<file path="config.mk">
export PLATFORM = ihp-sg13g2
export DESIGN_NAME = bcd_step_counter
export DESIGN_NICKNAME = d
export VERILOG_FILES = /design/src/rtl/bcd_step_counter.sv
export SDC_FILE = /design/constraint.sdc
export NUM_CORES = 1
export LEC_CHECK = 0
export ABC_AREA = 1
export BUFFER_PORTS_ARGS = -buffer_cell sg13g2_buf_2
export CORE_MARGIN = 24
export CORE_UTILIZATION = 54
export CTS_CLUSTER_SIZE = 6
export DETAILED_ROUTE_END_ITERATION = 12
export PLACE_DENSITY = 0.8
export RECOVER_POWER = 100
export SYNTH_ARGS = -nofsm -noshare
export SYNTH_HDL_FRONTEND = slang
export SYNTH_SLANG_ARGS = --single-unit
</file>
<file path="constraint.sdc">
create_clock -name clock -period 1.1 [get_ports clock]
set_input_delay 0.165 -clock clock [delete_from_list [all_inputs] [get_ports clock]]
set_output_delay 0.165 -clock clock [all_outputs]
set_load 0.02 [all_outputs]
</file>
<file path="src/rtl/bcd_step_counter.sv">
// Multi-digit BCD up/down step counter with programmable modulo wrap.
// Drives registered active-low 7-segment outputs and a one-cycle wrap pulse.
module bcd_step_counter #(
  parameter int unsigned DIGITS        = 2,
  parameter int unsigned MAX_COUNT     = 99,
  parameter bit          BLANK_LEADING = 1'b0
) (
  input  logic                  clock,
  input  logic                  reset,
  input  logic                  step,
  input  logic                  down,
  input  logic                  clear,
  output logic [4*DIGITS-1:0]   bcd,
  output logic [7*DIGITS-1:0]   hex,
  output logic                  wrap
);

  localparam int unsigned BW    = 4 * DIGITS;
  localparam int unsigned HW    = 7 * DIGITS;
  localparam int unsigned LIMIT = (10 ** DIGITS) - 1;

  if ((DIGITS < 1) || (DIGITS > 4) || (MAX_COUNT < 1) || (MAX_COUNT > LIMIT)) begin : g_bad_cfg
    $error("bcd_step_counter: illegal DIGITS/MAX_COUNT configuration");
  end

  function automatic logic [BW-1:0] to_bcd(input int unsigned v);
    int unsigned r;
    r      = v;
    to_bcd = '0;
    for (int unsigned i = 0; i < DIGITS; i++) begin
      to_bcd[4*i +: 4] = 4'(r % 10);
      r                = r / 10;
    end
  endfunction

  function automatic logic [HW-1:0] hex_reset();
    hex_reset = '0;
    for (int unsigned i = 0; i < DIGITS; i++) begin
      hex_reset[7*i +: 7] = (BLANK_LEADING && (i != 0)) ? 7'b1111111 : 7'b1000000;
    end
  endfunction

  // Active-low segments, bit0 = a ... bit6 = g.
  function automatic logic [6:0] seg7(input logic [3:0] d);
    case (d)
      4'd0:    seg7 = 7'b1000000;
      4'd1:    seg7 = 7'b1111001;
      4'd2:    seg7 = 7'b0100100;
      4'd3:    seg7 = 7'b0110000;
      4'd4:    seg7 = 7'b0011001;
      4'd5:    seg7 = 7'b0010010;
      4'd6:    seg7 = 7'b0000010;
      4'd7:    seg7 = 7'b1111000;
      4'd8:    seg7 = 7'b0000000;
      4'd9:    seg7 = 7'b0010000;
      default: seg7 = 7'b1111111;
    endcase
  endfunction

  localparam logic [BW-1:0] MAX_BCD = to_bcd(MAX_COUNT);
  localparam logic [HW-1:0] HEX_RST = hex_reset();

  logic [BW-1:0] bcd_inc;
  logic [BW-1:0] bcd_dec;
  logic [BW-1:0] bcd_nxt;
  logic [HW-1:0] hex_nxt;
  logic          wrap_nxt;
  logic          carry;
  logic          borrow;
  logic          upper_zero;
  logic [3:0]    nib;

  // Ripple increment and decrement directly on the BCD digits.
  always_comb begin
    bcd_inc = bcd;
    bcd_dec = bcd;
    carry   = 1'b1;
    borrow  = 1'b1;
    nib     = 4'd0;
    for (int unsigned i = 0; i < DIGITS; i++) begin
      nib = bcd[4*i +: 4];
      if (carry) begin
        if (nib == 4'd9) begin
          bcd_inc[4*i +: 4] = 4'd0;
        end else begin
          bcd_inc[4*i +: 4] = nib + 4'd1;
          carry             = 1'b0;
        end
      end
      if (borrow) begin
        if (nib == 4'd0) begin
          bcd_dec[4*i +: 4] = 4'd9;
        end else begin
          bcd_dec[4*i +: 4] = nib - 4'd1;
          borrow            = 1'b0;
        end
      end
    end
  end

  // clear beats step beats hold; wrap only on a modulo boundary step.
  always_comb begin
    bcd_nxt  = bcd;
    wrap_nxt = 1'b0;
    if (clear) begin
      bcd_nxt = '0;
    end else if (step) begin
      if (down) begin
        if (bcd == '0) begin
          bcd_nxt  = MAX_BCD;
          wrap_nxt = 1'b1;
        end else begin
          bcd_nxt = bcd_dec;
        end
      end else begin
        if (bcd == MAX_BCD) begin
          bcd_nxt  = '0;
          wrap_nxt = 1'b1;
        end else begin
          bcd_nxt = bcd_inc;
        end
      end
    end
  end

  // Decode from the top digit down so leading-zero status accumulates.
  always_comb begin
    hex_nxt    = '0;
    upper_zero = 1'b1;
    for (int i = int'(DIGITS) - 1; i >= 0; i--) begin
      upper_zero = upper_zero && (bcd[4*i +: 4] == 4'd0);
      if (BLANK_LEADING && (i != 0) && upper_zero) begin
        hex_nxt[7*i +: 7] = 7'b1111111;
      end else begin
        hex_nxt[7*i +: 7] = seg7(bcd[4*i +: 4]);
      end
    end
  end

  always_ff @(posedge clock or negedge reset) begin
    if (!reset) begin
      bcd  <= '0;
      wrap <= 1'b0;
      hex  <= HEX_RST;
    end else begin
      bcd  <= bcd_nxt;
      wrap <= wrap_nxt;
      hex  <= hex_nxt;
    end
  end

endmodule

</file>
## Yosys cells after proc, flatten, opt, wreduce, memory -nomap -nowiden

Memory sizes are Yosys's and may differ from the RTL's. A register that Yosys moved wholly into a read port is not among the register bits.
Cells that the tools add are included.

- Add/sub/neg operators: 4
- Eq/ne operators: 4
- Mux-type cells: 18
- Reductions and logical operators: 8

Operators by type and width:

| kind | number |
|---|---|
| two-way mux 8 bit | 5 |
| two-way mux 4 bit | 6 |
| adder 4 x 1 -> 4 bit, second input constant | 2 |
| equality test 4 bit, second input constant | 2 |
| equality test 8 bit, second input constant | 1 |
| logical NOT 4 bit | 2 |
| logical NOT 8 bit | 1 |
| subtractor 4 x 1 -> 4 bit, second input constant | 2 |
| two-way mux 1 bit | 7 |
| inequality test 4 x 1 -> 1 bit, second input constant | 1 |
| nonzero test 4 bit | 1 |
| AND reduction 3 bit | 1 |
| logical NOT 1 bit | 2 |
| nonzero test 2 bit | 1 |

- Flip-flop bits (word level): 9
- ROM bits: 224
- Input port bits: 5
- Output and inout bits: 23
- Logic and storage cells: 39
- Memories kept: 2

Memories:

| name | words | width | rd ports | clocked after memory_dff | wr ports | RTL line | RTL |
|---|---|---|---|---|---|---|---|
| (no name shown) | 16 | 7 | 1 | 1 | 0 | 45 | `case (d)` |
| (no name shown) | 16 | 7 | 1 | 1 | 0 | 45 |  |

## Logic depth before layout (Yosys ltp)

Gate-level depths: netlist (run 1).

- Word-level depth: 7
- Depth in mapped cells: 9
- Mapped depth without buffers: 8

## Worst setup path before layout (run 1)

No wires, ideal clock.

- Path type: register -> register
- From: register bcd[2]
- To: register bcd[6]
- Library setup time: 0.117 ns
- Data arrival time: 0.891 ns
- Required time: 0.983 ns
- Setup slack: 0.092 ns
- Stages on the path, launching flop included: 8
- Path buffers: 1
- Period minus slack after synthesis: 1.008 ns
- Cell sequence: dfrbpq_1 > buf_8 > nor2_2 > nand3_1 > nand2_2 > nor2b_1 > nand2_1 > nand2_1

- Longest elaborated chain between the ends: 5
- Elaborated cells on any way between the ends: 14
- Those cells by class: 3 x eq/ne; 7 x mux; 4 x reduce/logical

Ends and longest elaborated chain:

| item | RTL line | RTL |
|---|---|---|
| start, declared | 13 | `output logic [4*DIGITS-1:0] bcd,` |
| start signal, assigned | 146 | `bcd <= bcd_nxt;` |
| equality test 8 bit / logical NOT 8 bit (equally long branches) | 116, 109 |  |
| two-way mux 8 bit, on equally long branches | 116, 109 |  |
| two-way mux 8 bit | 108 | `if (down) begin` |
| two-way mux 8 bit | 107 | `end else if (step) begin` |
| two-way mux 8 bit | 105 | `if (clear) begin` |

Several ways; a longest one is shown, not always the timed one. The select of a mux whose other input is x is not followed.
A chain may end at the register's enable or synchronous reset.

## Worst setup path after layout (run 1)

- From: register bcd[2]
- To: register bcd[4]

The elaborated chain is that of the path after synthesis.

==> results.ini, run 1 <==
[layout]
final_common_cell=nand2_1
stdcell_area_sq_um=2510
stdcell_count=203
n_antenna_cell=0
fin_nets=209
drive_gt1_share_pct=6.40
final_cell_mix=nand2_1 (53), buf_1 (32), dfrbpq_1 (23)
area.growth.synth_to_final_pct=13.9

[worst_setup_path]
crit_required_ns=1.18
crit-reg2reg-launch=bcd[2]
rrSetupSlack_ns=0.1
end_kind=flop
startpoint_type=flop
cp.arrival_ns=1.08
crit_type=reg2reg
r2r_end=bcd[4]
worstPathMaxFanout=8
r2r_cells=6

[drt]
ant_nets=0
via_per_inst=5.78
wl_per_cell_um=20.2
drc=0
wl_mm=4.09
vias=1173
drt-pass1-iter-count=4
drt_iter0_drc=134

[synth]
yosysTopAreaCellShare_pct=51.1
synth.distinct_cells=17
synth_top_area_cell=dfrbpq_1
syn_inst=161
yosysSeqAreaShare_pct=51.1
netlist_area_sq_um=2210
yosysWarnings=1
avgSynthCellArea_sq_um=13.7
synth.area.top_cells=dfrbpq_1 (51%), nand2_1 (17%), nor2_1 (6.3%)
ys_ff_latch=23
synth_fp_nets=166

[power]
p_leak_nw=92.0
p_per_area_nw_per_um2=1080
finalPower_mw=2.70
vdd_drop_max_mv=10.7

[timing]
finalCritPeriodShare_pct=91.1
worst_pin_slew_ns=0.207
rsz0062_at_grt=false
relSlewSlack_pct=91.7
timing.fmax_mhz=998
drv_fanout=0
finalHoldViolCount=0
period_minus_slack_ns=1.00
slew_violations=0
fin_worst_skew_ns=0.00685
tns_ns=0
setup_viol=0

[global_routing]
antenna_found_initial=0
grt-ovfl-total=0
grt_max_degree=9
grt_pass1_vias=1161
grt_pass1_wl_mm=6.64
grt_use_total_pct=4.79

[worst_hold_path]
hold_class=in2reg
holdPathStages=4
min_from=step
hold_end=bcd[1]

[clock_network]
cts_tree=built
cts_made_buffers=5
cts_sinks=23
path_clk_slew_ns=0.07
hold_buffers=0
cts_buffer_depth=2
clk_latency_ns=0.19
htreeDepth=2
ctsRootBufferMaster=buf_2

[placed_design]
place_area_sq_um=2480
place_congestion=0.506
dp_hpwl_mm=3.28
port_buffers=27
place_inst=194

[die]
core_area_sq_um=3860
die_w_um=112
start_util_pct=57.1
die_area_sq_um=12500
ios=28
fp.dieH_um=112
rows=16
n_tap_cell=0

[run_status]
status=finished, final reports clean

[run]
max_cap_viol_count=0

## synthesized netlist by cell type (all sizes together)
cell and n:
a21o 1, a21oi 7, a22oi 1, buf 1, dfrbpq 23, inv 20, nand2 54, nand2b 4
nand3 13, nand4 1, nor2 20, nor2b 4, nor3 2, o21ai 9, xnor2 1
## worst max-delay path by stage
stage / from / endpoint / slack [ns] / cells after the start
2_1_floorplan: bcd[2] / bcd[6] / 0.09 / 7
3_3_place_gp: bcd[0] / bcd[6] / 0.13 / 6
3_5_place_dp: bcd[0] / bcd[4] / 0.07 / 6
4_1_cts: bcd[0] / bcd[4] / 0.03 / 6
5_1_grt: bcd[2] / bcd[4] / 0.007 / 6
6_report: bcd[2] / bcd[4] / 0.1 / 6
## per-layer routing
layer | wire [um] | share of wire [%] | global-route usage, % | up-vias
Metal5 | 0 | 0 | 0 | -
Metal4 | 192 | 4.7 | 0.115 | 0
Metal3 | 1760 | 43 | 6.99 | 36
Metal1 | - | - | - | 610
Metal2 | 2140 | 52 | 12.8 | 527
## registers in the layout (all words and copies together) (netlist names)
signal / flops
bcd: 8
wrap: 1
hex: 14
## where the power goes
part | internal (mW) | switching (mW) | total [mW]
combinational | 0.276 | 0.581 | 0.857
sequential | 1.51 | 0.0841 | 1.59
clock | 0.0935 | 0.158 | 0.252
## worst max-delay path, stage by stage, from the launching register on
cell and delay [ns]:
dfrbpq_1 0.21, nor2_2 0.13, nand3_1 0.18, nand2_2 0.08
nand3_1 0.15, nand2_1 0.07, nand2_1 0.07
## area by class of cell
type                       instances  area (sq um)
sequential                        23          1130
clock buffer                       5          45.4
multi-input combinational        117           947
timing repair buffer              37           278
clock inverter                     1          5.44
inverter                          20           111
fill                             217          1350
## per-stage QoR
step	hold WS, ns	setup slack [ns]	utilization, %
finish	0.190	0.0977	65.1
global route	0.189	0.00707	65.1
CTS	0.180	0.0344	65.5
detailed placement	0.319	0.0674	64.2
global placement	0.304	0.135	64.2
floorplan	0.262	0.0917	-
## cells by family after synthesis
logic type / synth area share, %
flip-flops: 51.1
AO/OA/AOI/OAI: 7.65
XOR/XNOR: 0.658
buffers and inverters: 6.00
AND/OR/NAND/NOR: 34.6
## what timing repair did
item | CTS | global route
gates resized for setup | 0 | 2
endpoints found under the setup margin | 0 | 7
setup buffers | 0 | 3
hold endpoints to repair | 0 | 0
No activity file was read; power rests on OpenSTA's default activity.
==> run 2, diff against run 1 <==
--- a/config.mk
+++ b/config.mk
@@ -13,6 +13,7 @@
 export DETAILED_ROUTE_END_ITERATION = 12
 export PLACE_DENSITY = 0.8
 export RECOVER_POWER = 100
+export SETUP_SLACK_MARGIN = 0.4
 export SYNTH_ARGS = -nofsm -noshare
 export SYNTH_HDL_FRONTEND = slang
 export SYNTH_SLANG_ARGS = --single-unit
==> run 2 against run 1 <==
Compared with the run above:
- first-iteration DRC count increased by 81%
- routed wire length up 66%
- largest power group unchanged
- largest cell class unchanged
- count of clock-buffer cells in the layout up 2
- hold slack got worse by 0.010 ns
- combinational power rose by 82%
- setup slack worse by 0.030 ns
- global-route usage rose by 1.1 points
- flip-flop and latch count unchanged
- die area unchanged
- design area is 27% higher
==> results.ini, run 2 (synthesis gave the netlist of run 1 again) <==
[run_status]
status=finished, final reports clean

[drt]
wl_metal4_um=788
wl_metal2_mm=3.24
drt_iter0_drc=242
wl_per_cell_um=28.5
wl_mm=6.81
via_per_inst=6.43
drt-pass1-iter-count=4
dr_wl_metal3_mm=2.77
drc=0
vias=1537
ant_nets=0

[worst_setup_path]
crit_family=simple AND/OR/NAND/NOR gates
end_kind=flop
rrSetupSlack_ns=0.07
cp.arrival_ns=1.16
worstPathMaxFanout=7
critPathBufInv=1
crit_slowest_cell=dfrbpq_1
crit_required_ns=1.22
crit_type=reg2reg
startpoint_type=flop
crit_chain=nor2_2 > buf_2 > nor2_2 > nor2_1 > nand2_1 > nand2_1 > nand2_1 > nand2_1 > nand2_1
critical-path-max-stage-delay_ns=0.27
crit_top_cell=nand2_1

[layout]
reg_top3=hex: 14 flops, bcd: 8 flops, wrap: 1 flops
multi_input_area_sq_um=1030
fill_cells=136
ff_latch_area_sq_um=1140
drive_gt1_share_pct=30.1
final_util_pct=82.8
top_register=hex
fin_nets=243
largest_reg_flops=14
area.growth.synth_to_final_pct=45.0
final_cell_mix=nand2_1 (43), buf_1 (43), buf_2 (19)
n_antenna_cell=0

[global_routing]
grt-ovfl-total=0
grt_use_total_pct=5.89
grt_pass1_wl_mm=8.07
grt_pass1_vias=1282
antenna_found_initial=0
grt_max_degree=9

[die]
ios=28
n_tap_cell=0
fp.dieH_um=112
die_area_sq_um=12500
die_w_um=112
core_area_sq_um=3860
rows=16
start_util_pct=57.1

[clock_network]
hold_buffers=0
clk_latency_ns=0.23
cts_made_buffers=5
ctsRootBufferMaster=buf_2
htreeDepth=2
cts_sinks=23
cts_tree=built
cts_buffer_depth=2
path_clk_slew_ns=0.09

[timing]
fin_worst_skew_ns=0.0260
relSlewSlack_pct=90.5
finalHoldViolCount=0
timing.fmax_mhz=968
drv_fanout=0
period_minus_slack_ns=1.03
tns_ns=0
rsz0062_at_grt=true
setup_viol=0
slew_violations=0
worst_pin_slew_ns=0.238
finalCritPeriodShare_pct=93.9

[placed_design]
port_buffers=27
place_congestion=0.496
dp_hpwl_mm=3.19

[power]
vdd_drop_max_mv=9.94
p_per_area_nw_per_um2=1090
p_leak_nw=72.7
finalPower_mw=3.50

[run]
max_cap_viol_count=0

[worst_hold_path]
hold_class=in2reg

run 2: where the power goes:
| group | switching, mW | internal (mW) |
|---|---|---|
| combinational | 0.861 | 0.699 |
| sequential | 0.112 | 1.52 |
| clock | 0.195 | 0.114 |
run 2: layout make-up:
cell class | count | area share [%]
Clock inverter | 1 | 0.170
Inverter | 20 | 4.14
Timing Repair Buffer | 71 | 26.1
Clock buffer | 7 | 1.87
Multi-Input combinational cell | 117 | 32.1
Sequential cell | 23 | 35.6
run 2: repair_timing:
item,CTS,global route
setup buffers,29,10
gates resized for setup,30,36
pin swaps,11,10
setup endpoints to repair,27,39
run 2: per-stage QoR:
stage / cells / area (sq um) / setup slack, ns / hold WS [ns]
3_5_place_dp: 192 / 2500 / 0.138 / 0.316
6_report: 239 / 3200 / 0.0673 / 0.180
5_1_grt: 239 / 3200 / -0.0177 / 0.168
2_1_floorplan: 161 / 2250 / 0.135 / 0.262
4_1_cts: 229 / 2950 / 0.209 / 0.182
3_3_place_gp: 192 / 2500 / 0.181 / 0.308
run 2: worst paths after layout:
path                            startpoint      to  depth (start not counted)
worst min-delay path                  step  bcd[1]                          4
max in group asynchronous            reset  hex[2]                          2
worst max-delay path                bcd[5]  bcd[7]                          9
min in group asynchronous            reset  bcd[6]                          1
worst min register to register      bcd[0]  hex[4]                          2
worst max register to register      bcd[5]  bcd[7]                          9
run 2: worst min-delay path, cell delays in order:
cell and delay (ns):
buf_2 0.06, nor2_1 0.05, nand2_1 0.04, nand2_1 0.04
run 2: routing by layer:
| metal | vias up | track usage, % | part of all wire (%) |
|---|---|---|---|
| Metal5 | - | 0 | 0.044 |
| Metal4 | 2 | 0 | 12 |
| Metal3 | 140 | 8.38 | 41 |
| Metal2 | 716 | 16.1 | 48 |
| Metal1 | 679 | - | - |
==> run 3, diff against run 2 <==
--- a/config.mk
+++ b/config.mk
@@ -5,9 +5,8 @@
 export SDC_FILE = /design/constraint.sdc
 export NUM_CORES = 1
 export LEC_CHECK = 0
-export ABC_AREA = 1
+export ABC_AREA = 0
 export BUFFER_PORTS_ARGS = -buffer_cell sg13g2_buf_2
-export CORE_MARGIN = 24
 export CORE_UTILIZATION = 54
 export CTS_CLUSTER_SIZE = 6
 export DETAILED_ROUTE_END_ITERATION = 12
@@ -17,3 +16,4 @@
 export SYNTH_ARGS = -nofsm -noshare
 export SYNTH_HDL_FRONTEND = slang
 export SYNTH_SLANG_ARGS = --single-unit
+export TNS_END_PERCENT = 100
==> run 3 against run 2 <==
Compared with the run above:
- setup slack got worse by 0.038 ns
- highest routed layer unchanged
- die area fell by 19%
- sequential share of layout area fell by 3.7 points
- combinational power fell by 65%
- total power fell by 40%
- synthesized cell count fell by 3.1%
- largest power group unchanged
- clock power rose by 3%
- routed wire length rose by 13%
- design area rose by 11%
- global-route usage rose by 2.0 points
- sequential power fell by 24%
- non-clock buffer count rose by 24
- largest cell class is now non-clock buffers
==> results.ini, run 3 <==
[placed_design]
place_area_sq_um=2630
dp_hpwl_mm=3.38
place_congestion=0.471
port_buffers=27

[worst_hold_path]
hold_class=in2reg
min_from=clear
holdPathStages=2

[timing]
rsz0062_at_grt=true
finalCritPeriodShare_pct=97.3
finalHoldViolCount=0
setup_viol=0
worst_pin_slew_ns=0.238
fin_hold_ws_ns=0.125
drv_fanout=0
relSlewSlack_pct=90.5
slew_violations=0
period_minus_slack_ns=1.07
fin_worst_skew_ns=0.0201
timing.fmax_mhz=934

[layout]
top_register=hex
reg_top3=hex: 14 flops, bcd: 8 flops, wrap: 1 flops
largest_reg_flops=14
final_cell_mix=buf_1 (60), o21ai_1 (25), buf_8 (22)
stdcell_area_sq_um=3550
final_common_cell=buf_1
n_antenna_cell=0
area.growth.synth_to_final_pct=53.2
fin_nets=251
final_util_pct=90.0
drive_gt1_share_pct=27.5

[power]
vdd_drop_max_mv=5.29
p_leak_nw=66.1
p_per_area_nw_per_um2=590

[drt]
wl_per_cell_um=31.1
drc=0
ant_nets=0
via_per_inst=7.13
drt-pass1-iter-count=4
drt_iter0_drc=249
vias=1760
wl_mm=7.68

[worst_setup_path]
crit_type=reg2reg
worstPathMaxFanout=7
startpoint=bcd[3]
crit_top_cell=buf_1
crit_chain=buf_1 > buf_8 > buf_1 > nor3_2 > o21ai_1 > nand3_1
r2r_cells=6
cp.arrival_ns=1.15
startpoint_type=flop
critical-path-max-stage-delay_ns=0.24
crit_slowest_cell=dfrbpq_1
crit_required_ns=1.18
end_kind=flop
critPathBufInv=3
crit_family=buffers and inverters
crit-reg2reg-launch=bcd[3]
worst-path-stages=6

[synth]
ys_ff_latch=23
yosys-top-cells-count=o21ai_1 (25), dfrbpq_1 (23), nor2_1 (17), a21oi_1 (15)
netlist_area_sq_um=2320
synth.distinct_cells=28
synth.area.top_cells=dfrbpq_1 (49%), o21ai_1 (9.8%), a21oi_1 (5.9%)
synth_top_area_cell=dfrbpq_1
synth_flop_cell=dfrbpq_1
yosysWarnings=1
synth_fp_nets=161
yosysSeqAreaShare_pct=48.6
syn_inst=156
synth_most_common_cell=o21ai_1
yosysTopAreaCellShare_pct=48.6
avgSynthCellArea_sq_um=14.9

[global_routing]
grt_pass1_wl_mm=8.52
grt_use_total_pct=7.86
antenna_found_initial=0
grt-ovfl-total=0
grt_max_degree=9
grt_pass1_vias=1356

[die]
die_area_sq_um=10100
n_tap_cell=0
ios=28
rows=16
start_util_pct=58.8
fp.dieH_um=101
core_area_sq_um=3950
die_w_um=101

[clock_network]
cts_sinks=23
htreeDepth=2
hold_buffers=0
cts_tree=built
ctsRootBufferMaster=buf_2
clk_latency_ns=0.21
cts_made_buffers=5
path_clk_slew_ns=0.09
cts_buffer_depth=2

[run_status]
status=finished, final reports clean

[run]
max_cap_viol_count=0

-- run 3: cell types whose count changed after synthesis, sizes merged, moves of 3 or more --
cell and delta:
nand2 -42, o21ai +16, nand3 -8, buf +11, a21oi +8, inv -9, or2 +3
-- run 3: what timing repair did --
item | 4_1_cts | 5_1_grt
pin swaps | 7 | 11
endpoints found under the setup margin | 30 | 35
setup buffers | 27 | 21
resized for setup | 32 | 46
-- run 3: path summary, 6_finish.rpt --
path                           end  slack [ns]
hold reg to reg            hex[12]        0.45
setup / recovery            hex[3]        0.03
hold / removal              bcd[2]        0.13
max in group asynchronous  hex[12]        0.51
min in group asynchronous   bcd[2]        0.27
setup reg to reg            hex[3]        0.03
-- run 3: logic make-up (layout without fill, tap and decap cells) --
group,count (synthesis),in the layout,share of synthesized area (%)
flops,23,23,48.6
simple gates,61,61,23.1
compound gates,46,46,18.8
xor+xnor,3,3,1.88
buf+inv,23,114,7.66
-- run 3: metrics by stage --
| step | cells | setup slack [ns] | power [mW] | TNS, ns |
|---|---|---|---|---|
| 2_1_floorplan | 156 | 0.165 | 1.48 | 0 |
| 6_report | 247 | 0.0292 | 2.10 | 0 |
| 5_1_grt | 247 | -0.00743 | 2.16 | -0.0102 |
| 3_3_place_gp | 191 | 0.128 | 1.55 | 0 |
| 3_5_place_dp | 191 | 0.0731 | 1.56 | 0 |
| 4_1_cts | 226 | 0.182 | 1.93 | 0 |
-- run 3: power breakdown --
group          internal [mW]  switching (mW)
Combinational          0.265           0.275
Sequential              1.21          0.0278
Clock                  0.115           0.204
-- run 3: cell type report --
type	count	area (sq um)
fill	111	394
timing repair buffer	95	1180
clock inverter	1	5.44
clock buffer	7	59.9
sequential	23	1130
inverter	11	63.5
multi-input combinational	110	1110
-- run 3: routing by layer --
metal   track usage (%)  wire (um)  vias up  share of wire, %
Metal2             21.1       3420      823                44
Metal3             11.0       2930      202                38
Metal5                0         27        -              0.35
Metal4            0.742       1310        6                17
Metal1                -          -      729                 -
-- run 3: worst reg2reg max path, stage by stage, from the launching register on --
cell and delay (ns):
dfrbpq_1 0.24, buf_1 0.11, buf_8 0.10, buf_1 0.15
nor3_2 0.09, o21ai_1 0.13, nand3_1 0.13
